[src/rtl/fetch_issue_unit.sv]
// Fetch/issue stage: owns the PC, fetches over a req/valid handshake and issues
// decoded fields through a single output slot backed by a one-entry hold buffer.
module fetch_issue_unit #(
    parameter int unsigned       ADDR_W   = 32,
    parameter int unsigned       INSTR_W  = 32,
    parameter logic [ADDR_W-1:0] RESET_PC = '0,
    parameter int unsigned       PC_STEP  = 4
) (
    input  logic               clk,
    input  logic               rst_n,
    output logic               imem_req,
    output logic [ADDR_W-1:0]  imem_addr,
    input  logic [INSTR_W-1:0] imem_rdata,
    input  logic               imem_valid,
    input  logic               redirect,
    input  logic [ADDR_W-1:0]  redirect_pc,
    input  logic               out_ready,
    output logic               out_valid,
    output logic [5:0]         opcode,
    output logic [4:0]         rd,
    output logic [4:0]         rs1,
    output logic [4:0]         rs2,
    output logic [15:0]        imm_raw,
    output logic [ADDR_W-1:0]  out_pc,
    output logic               illegal
);

    typedef enum logic [1:0] {StIdle, StFetch, StHold, StDrain} state_e;

    state_e              state_q, state_d;
    logic [ADDR_W-1:0]   pc_q, pc_d, pc_next;
    logic                req_q, req_d;
    logic [INSTR_W-1:0]  hold_word_q, hold_word_d;
    logic [ADDR_W-1:0]   hold_pc_q, hold_pc_d;

    logic                valid_q, valid_d, illegal_q, illegal_d;
    logic [5:0]          op_q, op_d;
    logic [4:0]          rd_q, rd_d, rs1_q, rs1_d, rs2_q, rs2_d;
    logic [15:0]         imm_q, imm_d;
    logic [ADDR_W-1:0]   out_pc_q, out_pc_d;

    logic                load_en, slot_clear;
    logic [INSTR_W-1:0]  load_word;
    logic [ADDR_W-1:0]   load_pc;
    logic [5:0]          load_op;

    function automatic logic opcode_legal(input logic [5:0] op);
        case (op)
            6'b000000, 6'b000001, 6'b001001, 6'b000010, 6'b001010, 6'b000011,
            6'b001011, 6'b000100, 6'b001100, 6'b010001, 6'b011001, 6'b010010,
            6'b011010, 6'b010011, 6'b010100, 6'b101001, 6'b101010, 6'b101011,
            6'b111000, 6'b111001, 6'b111010, 6'b111011, 6'b111100, 6'b111101,
            6'b111110: opcode_legal = 1'b1;
            default:   opcode_legal = 1'b0;
        endcase
    endfunction

    assign pc_next = pc_q + ADDR_W'(PC_STEP);
    assign load_op = load_word[INSTR_W-1 -: 6];

    // Fetch control: redirect overrides everything; an in-flight request forces a drain.
    always_comb begin
        state_d     = state_q;
        pc_d        = pc_q;
        req_d       = req_q;
        hold_word_d = hold_word_q;
        hold_pc_d   = hold_pc_q;
        load_en     = 1'b0;
        load_word   = imem_rdata;
        load_pc     = pc_q;
        if (redirect) begin
            pc_d        = redirect_pc;
            hold_word_d = '0;
            hold_pc_d   = '0;
            if ((((state_q == StFetch) && req_q) || (state_q == StDrain)) && !imem_valid) begin
                state_d = StDrain;
                req_d   = 1'b0;
            end else begin
                state_d = StFetch;
                req_d   = 1'b1;
            end
        end else begin
            case (state_q)
                StIdle: begin
                    state_d = StFetch;
                    req_d   = 1'b1;
                end
                StFetch: begin
                    if (!req_q) begin
                        req_d = 1'b1;
                    end else if (imem_valid) begin
                        req_d = 1'b0;
                        pc_d  = pc_next;
                        if (!valid_q || out_ready) begin
                            load_en = 1'b1;
                        end else begin
                            hold_word_d = imem_rdata;
                            hold_pc_d   = pc_q;
                            state_d     = StHold;
                        end
                    end
                end
                StHold: begin
                    if (out_ready) begin
                        load_en   = 1'b1;
                        load_word = hold_word_q;
                        load_pc   = hold_pc_q;
                        state_d   = StFetch;
                        req_d     = 1'b1;
                    end
                end
                StDrain: begin
                    if (imem_valid) begin
                        state_d = StFetch;
                        req_d   = 1'b1;
                    end
                end
                default: state_d = StIdle;
            endcase
        end
    end

    // Issue slot: illegal opcodes are replaced by a zeroed NOP with the flag set.
    always_comb begin
        valid_d    = valid_q;
        op_d       = op_q;
        rd_d       = rd_q;
        rs1_d      = rs1_q;
        rs2_d      = rs2_q;
        imm_d      = imm_q;
        illegal_d  = illegal_q;
        out_pc_d   = out_pc_q;
        slot_clear = redirect || (!load_en && valid_q && out_ready);
        if (slot_clear) begin
            valid_d   = 1'b0;
            op_d      = '0;
            rd_d      = '0;
            rs1_d     = '0;
            rs2_d     = '0;
            imm_d     = '0;
            illegal_d = 1'b0;
        end else if (load_en) begin
            valid_d  = 1'b1;
            out_pc_d = load_pc;
            if (opcode_legal(load_op)) begin
                op_d      = load_op;
                rd_d      = load_word[25:21];
                rs1_d     = load_word[20:16];
                rs2_d     = load_word[15:11];
                imm_d     = load_word[15:0];
                illegal_d = 1'b0;
            end else begin
                op_d      = '0;
                rd_d      = '0;
                rs1_d     = '0;
                rs2_d     = '0;
                imm_d     = '0;
                illegal_d = 1'b1;
            end
        end
    end

    always_ff @(posedge clk or negedge rst_n) begin
        if (!rst_n) begin
            state_q     <= StIdle;
            pc_q        <= RESET_PC;
            req_q       <= 1'b0;
            hold_word_q <= '0;
            hold_pc_q   <= '0;
            valid_q     <= 1'b0;
            op_q        <= '0;
            rd_q        <= '0;
            rs1_q       <= '0;
            rs2_q       <= '0;
            imm_q       <= '0;
            illegal_q   <= 1'b0;
            out_pc_q    <= RESET_PC;
        end else begin
            state_q     <= state_d;
            pc_q        <= pc_d;
            req_q       <= req_d;
            hold_word_q <= hold_word_d;
            hold_pc_q   <= hold_pc_d;
            valid_q     <= valid_d;
            op_q        <= op_d;
            rd_q        <= rd_d;
            rs1_q       <= rs1_d;
            rs2_q       <= rs2_d;
            imm_q       <= imm_d;
            illegal_q   <= illegal_d;
            out_pc_q    <= out_pc_d;
        end
    end

    assign imem_req  = req_q;
    assign imem_addr = pc_q;
    assign out_valid = valid_q;
    assign opcode    = op_q;
    assign rd        = rd_q;
    assign rs1       = rs1_q;
    assign rs2       = rs2_q;
    assign imm_raw   = imm_q;
    assign out_pc    = out_pc_q;
    assign illegal   = illegal_q;

endmodule

[config.mk]
export PLATFORM = ihp-sg13g2
export DESIGN_NAME = fetch_issue_unit
export DESIGN_NICKNAME = d
export VERILOG_FILES = /design/src/rtl/fetch_issue_unit.sv
export SDC_FILE = /design/constraint.sdc
export NUM_CORES = 1
export LEC_CHECK = 0
export ABC_AREA = 1
export BUFFER_PORTS_ARGS = -buffer_cell sg13g2_buf_2
export CORE_UTILIZATION = 40
export CTS_CLUSTER_DIAMETER = 120
export DETAILED_ROUTE_END_ITERATION = 7
export PLACE_DENSITY_LB_ADDON = 0.25
export SYNTH_ARGS = -nofsm -noshare
export SYNTH_HDL_FRONTEND = slang
export SYNTH_SLANG_ARGS = --single-unit
export TNS_END_PERCENT = 20
[constraint.sdc]
create_clock -name clk -period 2.68 [get_ports clk]
set_clock_uncertainty 0.1 [all_clocks]
set_input_delay 0.536 -clock clk [delete_from_list [all_inputs] [get_ports clk]]
set_output_delay 0.536 -clock clk [all_outputs]
set_load 0.005 [all_outputs]
==> metrics.txt, run 1 <==
outcome finished with violations; failing checks max-fanout violations; sequential fraction of the synthesis area 0.5743; crit start category flop; initial antenna violation count 0; crit share post-route 0.9234; Final Critical Period 2.475 ns; Synth top area share 0.5743; Data arrival, critical path 2.62 ns; detailed-route wire length 30780 um; CTS Sinks 165; max-fanout violation count 1; CTS tree done; pre-CTS setup slack 0.1492 ns; Port Buffers 172; Placed Area 0.01603 mm^2; DRT iter0 DRCs 311; Die W 222.6 um; Longest Clk Path Bufs 3; Setup CP Type reg2reg; total power 0.008128 W; via count 6897; Leak 1171 nW; remaining antenna violation count 0; Filler cells 2033; Placed Cells incl. Taps 1119; chip height 222.6 um; Post-Layout Cell Count 1183; pins over their slew limit 0; H-tree Lvls 5; GRT Total Usage 0.08237; CP max FO 5; Top Ports 173; hold depth 2; post-cts sizing count 0; critical path capture point type flop; final hold violations 0; Skew-Pair Late Insertion Delay 0.37 ns; tap cells 0; vias in the first global route 7083; fraction of layout cells with a size suffix above 1 0.1995; Least-Margin Pin Slew 0.2822 ns; GP Congestion 0.5556; Yosys reg bits 165; DR vias/cell 5.830; type of the worst min-delay path reg2reg; fin nets 1249; largest net degree at the start of global routing 17; Post-CTS Setup Inserts 0; Synth Warn # 1; syn nets 963; worst reg2reg path depth 15; gr ovfl total 0; DRC Markers 0; Core Region 0.03467 mm^2; DR WL/cell 26.02 um; CTS Hold Bufs 0; Highest Clock Rate 404.1 MHz; Final WS setup 0.2052 ns; Synth-to-Final Area Change 25.32%; total CTS buffers 49; Synth Cell Area 0.01408 mm^2; n_diodes 0; first-pass GRT wire length 47180 um; drt pass-1 iters 4; DP Wirelength 24050 um; max-capacitance violation count 0; Clock Root Buffer buf_8; num rows 49; Initial Util 0.4060; library cells used by synthesis 26; clock transition at the registers of the reported paths 0.03 ns; Req. time, crit path 2.83 ns; Setup violations, final 0; PwrDens 460.8 mW/mm^2; Post-Syn Area per Cell 15.75 um^2; Syn Inst Count 894; top cells by area, synth dfrbpq_1, o21ai_1, nand2_1; Max-slew headroom 0.8875; peak supply drop 10.99 mV; setup_tns 0 ns; largest area contributor in the netlist dfrbpq_1; Final Cell Area 0.01764 mm^2; RSZ-0062 raised after global routing false; Die ar. 0.04955 mm^2
[per-layer routing]
layer | up-vias | GRT usage | wire, um
Metal1 | 3677 | - | -
Metal2 | 3130 | 0.1938 | 15730
Metal3 | 90 | 0.1404 | 14480
Metal4 | 0 | 0 | 572
Metal5 | - | 0 | 0
[registers in the layout (all words and copies together), names as in the netlist]
name and flops:
rs2 5, imem_addr 32, out_pc 32, rd 5, out_valid 1, state_q 2, rs1 5, illegal 1
imm_raw 11, opcode 6, hold_word_q 32, hold_pc_q 32, imem_req 1
[final cells by class]
class / count / area, um^2 / share of cell area
Clock inverter: 5 / 27.22 / 0.001543
Sequential cell: 165 / 8083 / 0.4582
Timing Repair Buffer: 296 / 2482 / 0.1407
Clock buffer: 49 / 1504 / 0.08527
Multi-Input combinational cell: 572 / 5015 / 0.2843
Inverter: 96 / 528.0 / 0.02993
[worst paths after layout]
kind	startpoint	to	slack (ns)
min reg2reg	rd[3]	rd[3]	0.19
max reg2reg	imem_addr[3]	imem_addr[28]	0.21
max	imem_addr[3]	imem_addr[28]	0.21
min	rd[3]	rd[3]	0.19
max in group asynchronous	rst_n	rd[1]	1.41
min in group asynchronous	rst_n	out_pc[12]	0.34
[cells by family (layout without fill, tap and decap cells)]
logic type	count (synthesis)	count (layout)	synth area share
multiplexers	3	3	0.003867
buffers and inverters	157	446	0.06948
AND/OR/NAND/NOR	296	296	0.1672
flip-flops	165	165	0.5743
XOR/XNOR	10	10	0.01031
AO/OA/AOI/OAI	263	263	0.1749
[cell usage after synthesis]
library cell	number
o21ai_1	183
dfrbpq_1	165
nand2_1	158
inv_1	93
buf_1	60
nor2_1	59
nand3_1	56
a21oi_1	48
a22oi_1	25
xnor2_1	10
nand4_1	5
nor3_2	5
a21o_1	4
inv_2	3
mux2_1	3
nand2b_1	3
nand3b_1	3
a221oi_1	2
nor3_1	2
a21oi_2	1
and2_1	1
buf_4	1
nand2_2	1
nor2_2	1
nor2b_1	1
nor4_1	1
[through the flow]
step / hold slack [ns] / util
after detailed placement: 0.1825 / 0.4624
after CTS: 0.1913 / 0.5066
after floorplan: 0.1676 / -
after global routing: 0.1987 / 0.5087
final: 0.1872 / 0.5087
after global placement: 0.1775 / 0.4624
[critical path: stages, from the launching register on]
cell and delay (ns):
dfrbpq_1 0.23, nand3_1 0.16, nor3_2 0.14, nand4_1 0.18
nor3_2 0.15, nand4_1 0.13, buf_2 0.11, nor3_2 0.12
nand4_1 0.18, nor3_2 0.15, nand4_1 0.19, buf_1 0.14
nor2_1 0.08, nand2_1 0.09, a21o_1 0.12, a21oi_1 0.06
[where the power goes]
group	internal (W)	total [W]	switching (W)
logic	0.000541	0.00131	0.000771
clock network	0.00177	0.00259	0.000810
registers	0.00400	0.00423	0.000234
[layout by cell type (no fill, tap or decap)]
cell type	n
nand4_1	5
nand2b_1	3
buf_16	16
a21oi_1	48
buf_8	34
and2_1	1
nor4_1	1
nand2_2	1
inv_1	98
nand3b_1	3
nor3_1	2
a22oi_1	25
inv_2	3
nand3_1	56
nor2_1	59
nand2_1	158
dfrbpq_1	165
nor2_2	1
nor3_2	5
buf_1	120
mux2_1	3
a221oi_1	2
a21o_1	4
buf_2	175
xnor2_1	10
o21ai_1	183
nor2b_1	1
a21oi_2	1
Note: power is estimated with default switching activity, not from simulation.
==> run 2: changes to the inputs <==
--- a/config.mk
+++ b/config.mk
@@ -11,5 +11,7 @@
 export CTS_CLUSTER_DIAMETER = 120
 export DETAILED_ROUTE_END_ITERATION = 7
+export GPL_ROUTABILITY_DRIVEN = 0
 export PLACE_DENSITY_LB_ADDON = 0.25
+export RECOVER_POWER = 50
 export SYNTH_ARGS = -nofsm -noshare
 export SYNTH_HDL_FRONTEND = slang
==> constraint.sdc (replaced) <==
create_clock -name clk -period 2.68 [get_ports clk]
set_clock_uncertainty 0.1 [all_clocks]
set_input_delay 0.134 -clock clk [delete_from_list [all_inputs] [get_ports clk]]
set_output_delay 0.134 -clock clk [all_outputs]
set_load 0.005 [all_outputs]
==> run 2 against run 1 <==
- the flow still finishes with violations (max-fanout violations)
- maximum frequency decreased by 0.58%
- core utilization increased by 2.6 points
- critical path depth increased by 1
- largest cell class unchanged
==> metrics.txt, run 2 (same netlist as run 1, synthesis figures left out) <==
outcome finished with violations; failing checks max-fanout violations; total CTS buffers 49 (unchanged); Longest Clk Path Bufs 3 (unchanged); Req. time, crit path 2.83 ns (about the same); Max-slew headroom 0.8867 (about the same); Top Ports 173 (unchanged); crit share post-route 0.9288 (+0.005376); max-fanout violation count 1 (unchanged); remaining antenna violation count 0 (unchanged); Die W 222.6 um (unchanged); Placed Cells incl. Taps 1110 (-0.80%); CP max FO 5 (unchanged); GRT Total Usage 0.08073 (-0.001632); max-capacitance violation count 0 (unchanged); n_diodes 0 (unchanged); largest net degree at the start of global routing 17 (unchanged); Clock Root Buffer buf_8; Post-Layout Cell Count 1250 (+5.7%); first-pass GRT wire length 46710 um (-0.99%); fin nets 1316 (+5.4%); initial antenna violation count 0 (unchanged); Filler cells 1978 (-2.7%); peak supply drop 4.166 mV (-62%); DRC Markers 0 (unchanged); PwrDens 436.0 mW/mm^2 (-5.4%); tap cells 0 (unchanged); DR vias/cell 5.635 (-3.3%); Initial Util 0.4060 (unchanged); critical path capture point type flop; worst hold slack 0.02913 ns (-0.1581 ns); Least-Margin Pin Slew 0.2842 ns (+0.002006 ns); H-tree Lvls 5 (unchanged); drt pass-1 iters 4 (unchanged); gr ovfl total 0 (unchanged); CTS tree done; Setup CP Type reg2reg; chip height 222.6 um (unchanged); Setup violations, final 0 (unchanged); Highest Clock Rate 401.7 MHz (-0.58%); Final Critical Period 2.489 ns (+0.01441 ns); clock transition at the registers of the reported paths 0.03 ns (about the same); Leak 1128 nW (-3.6%); most common cell after layout, fill and taps aside buf_1; Synth-to-Final Area Change 31.72%; detailed-route wire length 30600 um (-0.59%); Data arrival, critical path 2.64 ns (+0.02 ns); DP Wirelength 23250 um (-3.3%); final core utilization 0.5347 (+0.02601); most frequent cells in the layout buf_1, o21ai_1, dfrbpq_1; total power 0.008085 W (-0.53%); Core Region 0.03467 mm^2 (unchanged); crit start category flop; Port Buffers 172 (unchanged); final hold violations 0 (unchanged); area of the multi-input gates 0.005015 mm^2 (unchanged); DR WL/cell 24.48 um (-5.9%); via count 7044 (+2.1%); CTS Sinks 165 (unchanged); fraction of layout cells with a size suffix above 1 0.1064 (-0.09309); pins over their slew limit 0 (unchanged); Skew-Pair Late Insertion Delay 0.38 ns (about the same); DRT iter0 DRCs 302 (-2.9%); num rows 49 (unchanged); type of the worst min-delay path in2reg; Die ar. 0.04955 mm^2 (unchanged); vias in the first global route 7239 (+2.2%); sequential cell area 0.008089 mm^2 (about the same)
==> run 2: worst max-delay path: stages (launching register included) <==
cell and delay (ns):
dfrbpq_2 0.20, nand3_1 0.15, nor3_2 0.13, nand4_1 0.18, nor3_2 0.16, nand4_1 0.13, buf_2 0.11, nor3_2 0.16
nand4_1 0.20, nor3_2 0.16, nand4_1 0.13, buf_2 0.12, nor3_2 0.17, nand2_2 0.10, nor2_2 0.06, nor2b_1 0.05
a21oi_2 0.05
==> run 2: area by class of cell <==
class	count	share of cell area
clock inverters	5	0.001468
clock buffers	49	0.08112
multi-input cells	572	0.2705
flip-flops and latches	165	0.4362
repair buffers	363	0.1822
inverters	96	0.02848
==> run 2: routing by layer <==
| metal | wire length [um] | global-route usage | vias up |
|---|---|---|---|
| Metal1 | - | - | 3808 |
| Metal2 | 15540 | 0.1889 | 3139 |
| Metal3 | 14460 | 0.1385 | 95 |
| Metal4 | 596 | 0 | 2 |
| Metal5 | 4 | 0 | - |
==> run 2: what timing repair did <==
| action | in CTS | in global routing |
|---|---|---|
| hold buffers | 68 | 0 |
| setup buffers | 0 | 18 |
| setup endpoints to repair | 0 | 5 |
| endpoints found under the hold margin | 98 | 0 |
| resized for setup | 0 | 3 |
==> run 2: power breakdown <==
group,switching (W),internal (W),total [W]
Combinational,0.000776,0.000512,0.00129
Sequential,0.000225,0.00400,0.00422
Clock,0.000798,0.00177,0.00257
Total,0.00180,0.00628,0.00808
==> run 2: path summary, 6_finish.rpt <==
kind	startpoint	endpoint	slack (ns)	cells past startpoint
max	imem_addr[3]	imem_addr[30]	0.19	16
min	out_ready	state_q[0]	0.03	4
max reg2reg	imem_addr[3]	imem_addr[30]	0.19	16
min reg2reg	imm_raw[2]	imm_raw[2]	0.19	2
max in group asynchronous	rst_n	hold_word_q[6]	1.38	5
min in group asynchronous	rst_n	out_pc[26]	0.32	2
==> run 2: metrics by stage <==
stage,instance area [um^2],TNS [ns],setup WS (ns)
finish,18540,0,0.1908
global route,18540,-0.05395,-0.03440
CTS,18590,0,0.04750
detailed placement,15950,0,0.1113
global placement,15950,0,0.1469
floorplan,14080,0,0.2151
==> run 3: changes to the inputs <==
- PLACE_DENSITY: not set -> 0.62
- PLACE_DENSITY_LB_ADDON: 0.25 -> not set
==> run 3 against run 2 <==
- the flow still finishes with violations (max-fanout violations)
- largest power group unchanged
- first-iteration DRC count shrank 1.7%
- hold slack gained 0.012 ns
- clock-buffer cell count is the same
- sequential cell count is the same
- core utilization is essentially flat
- sequential share of layout area is essentially flat
==> metrics.txt, run 3 (same netlist as run 1, synthesis figures left out) <==
outcome finished with violations; failing checks max-fanout violations; tap cells 0 (unchanged); DP Wirelength 23730 um (+2.1%); peak supply drop 8.808 mV (+110%); remaining antenna violation count 0 (unchanged); setup_tns 0 ns (unchanged); critical path capture point type flop; PwrDens 438.7 mW/mm^2 (+0.62%); Synth-to-Final Area Change 31.67% (about the same); Max-slew headroom 0.8241 (-0.06254); Initial Util 0.4060 (unchanged); Clock Root Buffer buf_8; Placed Cells incl. Taps 1109 (-0.090%); total power 0.008132 W (+0.58%); crit share post-route 0.9084 (-0.02043); Least-Margin Pin Slew 0.4410 ns (+0.1568 ns); first-pass GRT wire length 49200 um (+5.3%); initial antenna violation count 0 (unchanged); Data arrival, critical path 2.59 ns (-0.05 ns); n_diodes 0 (unchanged); pins over their slew limit 0 (unchanged); drt pass-1 iters 5 (+1); Post-Layout Cell Count 1242 (-0.64%); Comb pwr share 0.162 (+0.003); Die ar. 0.04955 mm^2 (unchanged); DR vias/cell 5.735 (+1.8%); Psw 0.001824 W (+1.3%); GRT Total Usage 0.08514 (+0.004404); Req. time, crit path 2.83 ns (about the same); CTS Sinks 165 (unchanged); fraction of layout cells with a size suffix above 1 0.1377 (+0.03128); Highest Clock Rate 410.8 MHz (+2.2%); Leak 1121 nW (-0.65%); max-fanout violation count 1 (unchanged); chip height 222.6 um (unchanged); Port Buffers 172 (unchanged); via count 7123 (+1.1%); DRC Markers 0 (unchanged); H-tree Lvls 5 (unchanged); final hold violations 0 (unchanged); Top Ports 173 (unchanged); largest net degree at the start of global routing 17 (unchanged); Sw Ratio 0.2243 (+0.001685); crit start category flop; fin nets 1308 (-0.61%); num rows 49 (unchanged); sequential share of power 0.520 (-0.002); CTS tree done; DRT iter0 DRCs 297 (-1.7%); Filler cells 2023 (+2.3%); cell internal pwr 0.006307 W (+0.36%); CP max FO 6 (+1); type of the worst min-delay path in2reg; Core Region 0.03467 mm^2 (unchanged); Setup violations, final 0 (unchanged); Final Critical Period 2.434 ns (-0.05476 ns); DR WL/cell 25.48 um (+4.1%); vias in the first global route 7482 (+3.4%); max-capacitance violation count 0 (unchanged); clock transition at the registers of the reported paths 0.03 ns (about the same); total CTS buffers 49 (unchanged); most common cell after layout, fill and taps aside o21ai_1; detailed-route wire length 31640 um (+3.4%); Longest Clk Path Bufs 3 (unchanged); Die W 222.6 um (unchanged); gr ovfl total 0 (unchanged); clock network power share 0.319 (about the same); most frequent cells in the layout o21ai_1, buf_1, dfrbpq_1; Skew-Pair Late Insertion Delay 0.37 ns (about the same); Setup CP Type reg2reg
## run 3: path summary, 6_finish.rpt
path | from | endpoint | slack (ns) | cells after the start
max reg2reg | imem_addr[2] | imem_addr[31] | 0.25 | 15
min reg2reg | rd[3] | rd[3] | 0.19 | 2
max | imem_addr[2] | imem_addr[31] | 0.25 | 15
max in group asynchronous | rst_n | imem_addr[7] | 1.69 | 4
min | out_ready | state_q[0] | 0.04 | 4
min in group asynchronous | rst_n | hold_word_q[12] | 0.19 | 2
## run 3: metrics by stage
stage	hold slack (ns)	util	instance area (um^2)	setup slack, ns
floorplan	0.1310	-	14080	0.2151
global placement	0.1780	0.4599	15940	0.07086
detailed placement	0.1800	0.4599	15940	-0.05587
CTS	0.01151	0.5357	18580	0.08007
global route	0.03630	0.5345	18530	-0.01130
finish	0.04134	0.5345	18530	0.2456
## run 3: area by class of cell
type                            count  area (um^2)  share of cell area
Sequential cell                   165         8087              0.4363
Multi-Input combinational cell    572         5015              0.2706
Timing Repair Buffer              355         3373              0.1820
Clock buffer                       49         1504             0.08116
Inverter                           96        528.0             0.02849
Clock inverter                      5        27.22            0.001468
## run 3: repair_timing
action / in CTS / in global routing
hold endpoints to repair: 95 / 0
hold buffers: 66 / 0
setup buffers: 3 / 10
pin swaps: 2 / 9
gates resized for setup: 0 / 2
endpoints found under the setup margin: 4 / 7
## run 3: power by group through the flow
| stage | Clock, W | Combinational (W) | Sequential, W |
|---|---|---|---|
| floorplan | 0 | 0.000668 | 0.00420 |
| global placement | 0 | 0.00130 | 0.00426 |
| detailed placement | 0 | 0.00133 | 0.00426 |
| CTS | 0.00263 | 0.00139 | 0.00423 |
| global route | 0.00275 | 0.00150 | 0.00428 |
| finish | 0.00259 | 0.00131 | 0.00423 |
## run 3: metal layers
layer   GRT usage  wire length [um]
Metal2     0.2045             16630
Metal3     0.1405             14430
Metal4   0.001773               587
Metal5          0                 0
## run 3: worst max-delay path: stages, from the launching register on
cell and delay, ns:
dfrbpq_2 0.22, nand3_1 0.14, nor3_2 0.17, nand4_1 0.20, nor3_2 0.13, nand4_1 0.10
buf_2 0.11, nor3_2 0.12, nand4_1 0.19, nor3_2 0.15, nand4_1 0.18, nor3_2 0.21
nand3_1 0.12, nand2_1 0.05, nand3_1 0.07, nand2_1 0.04
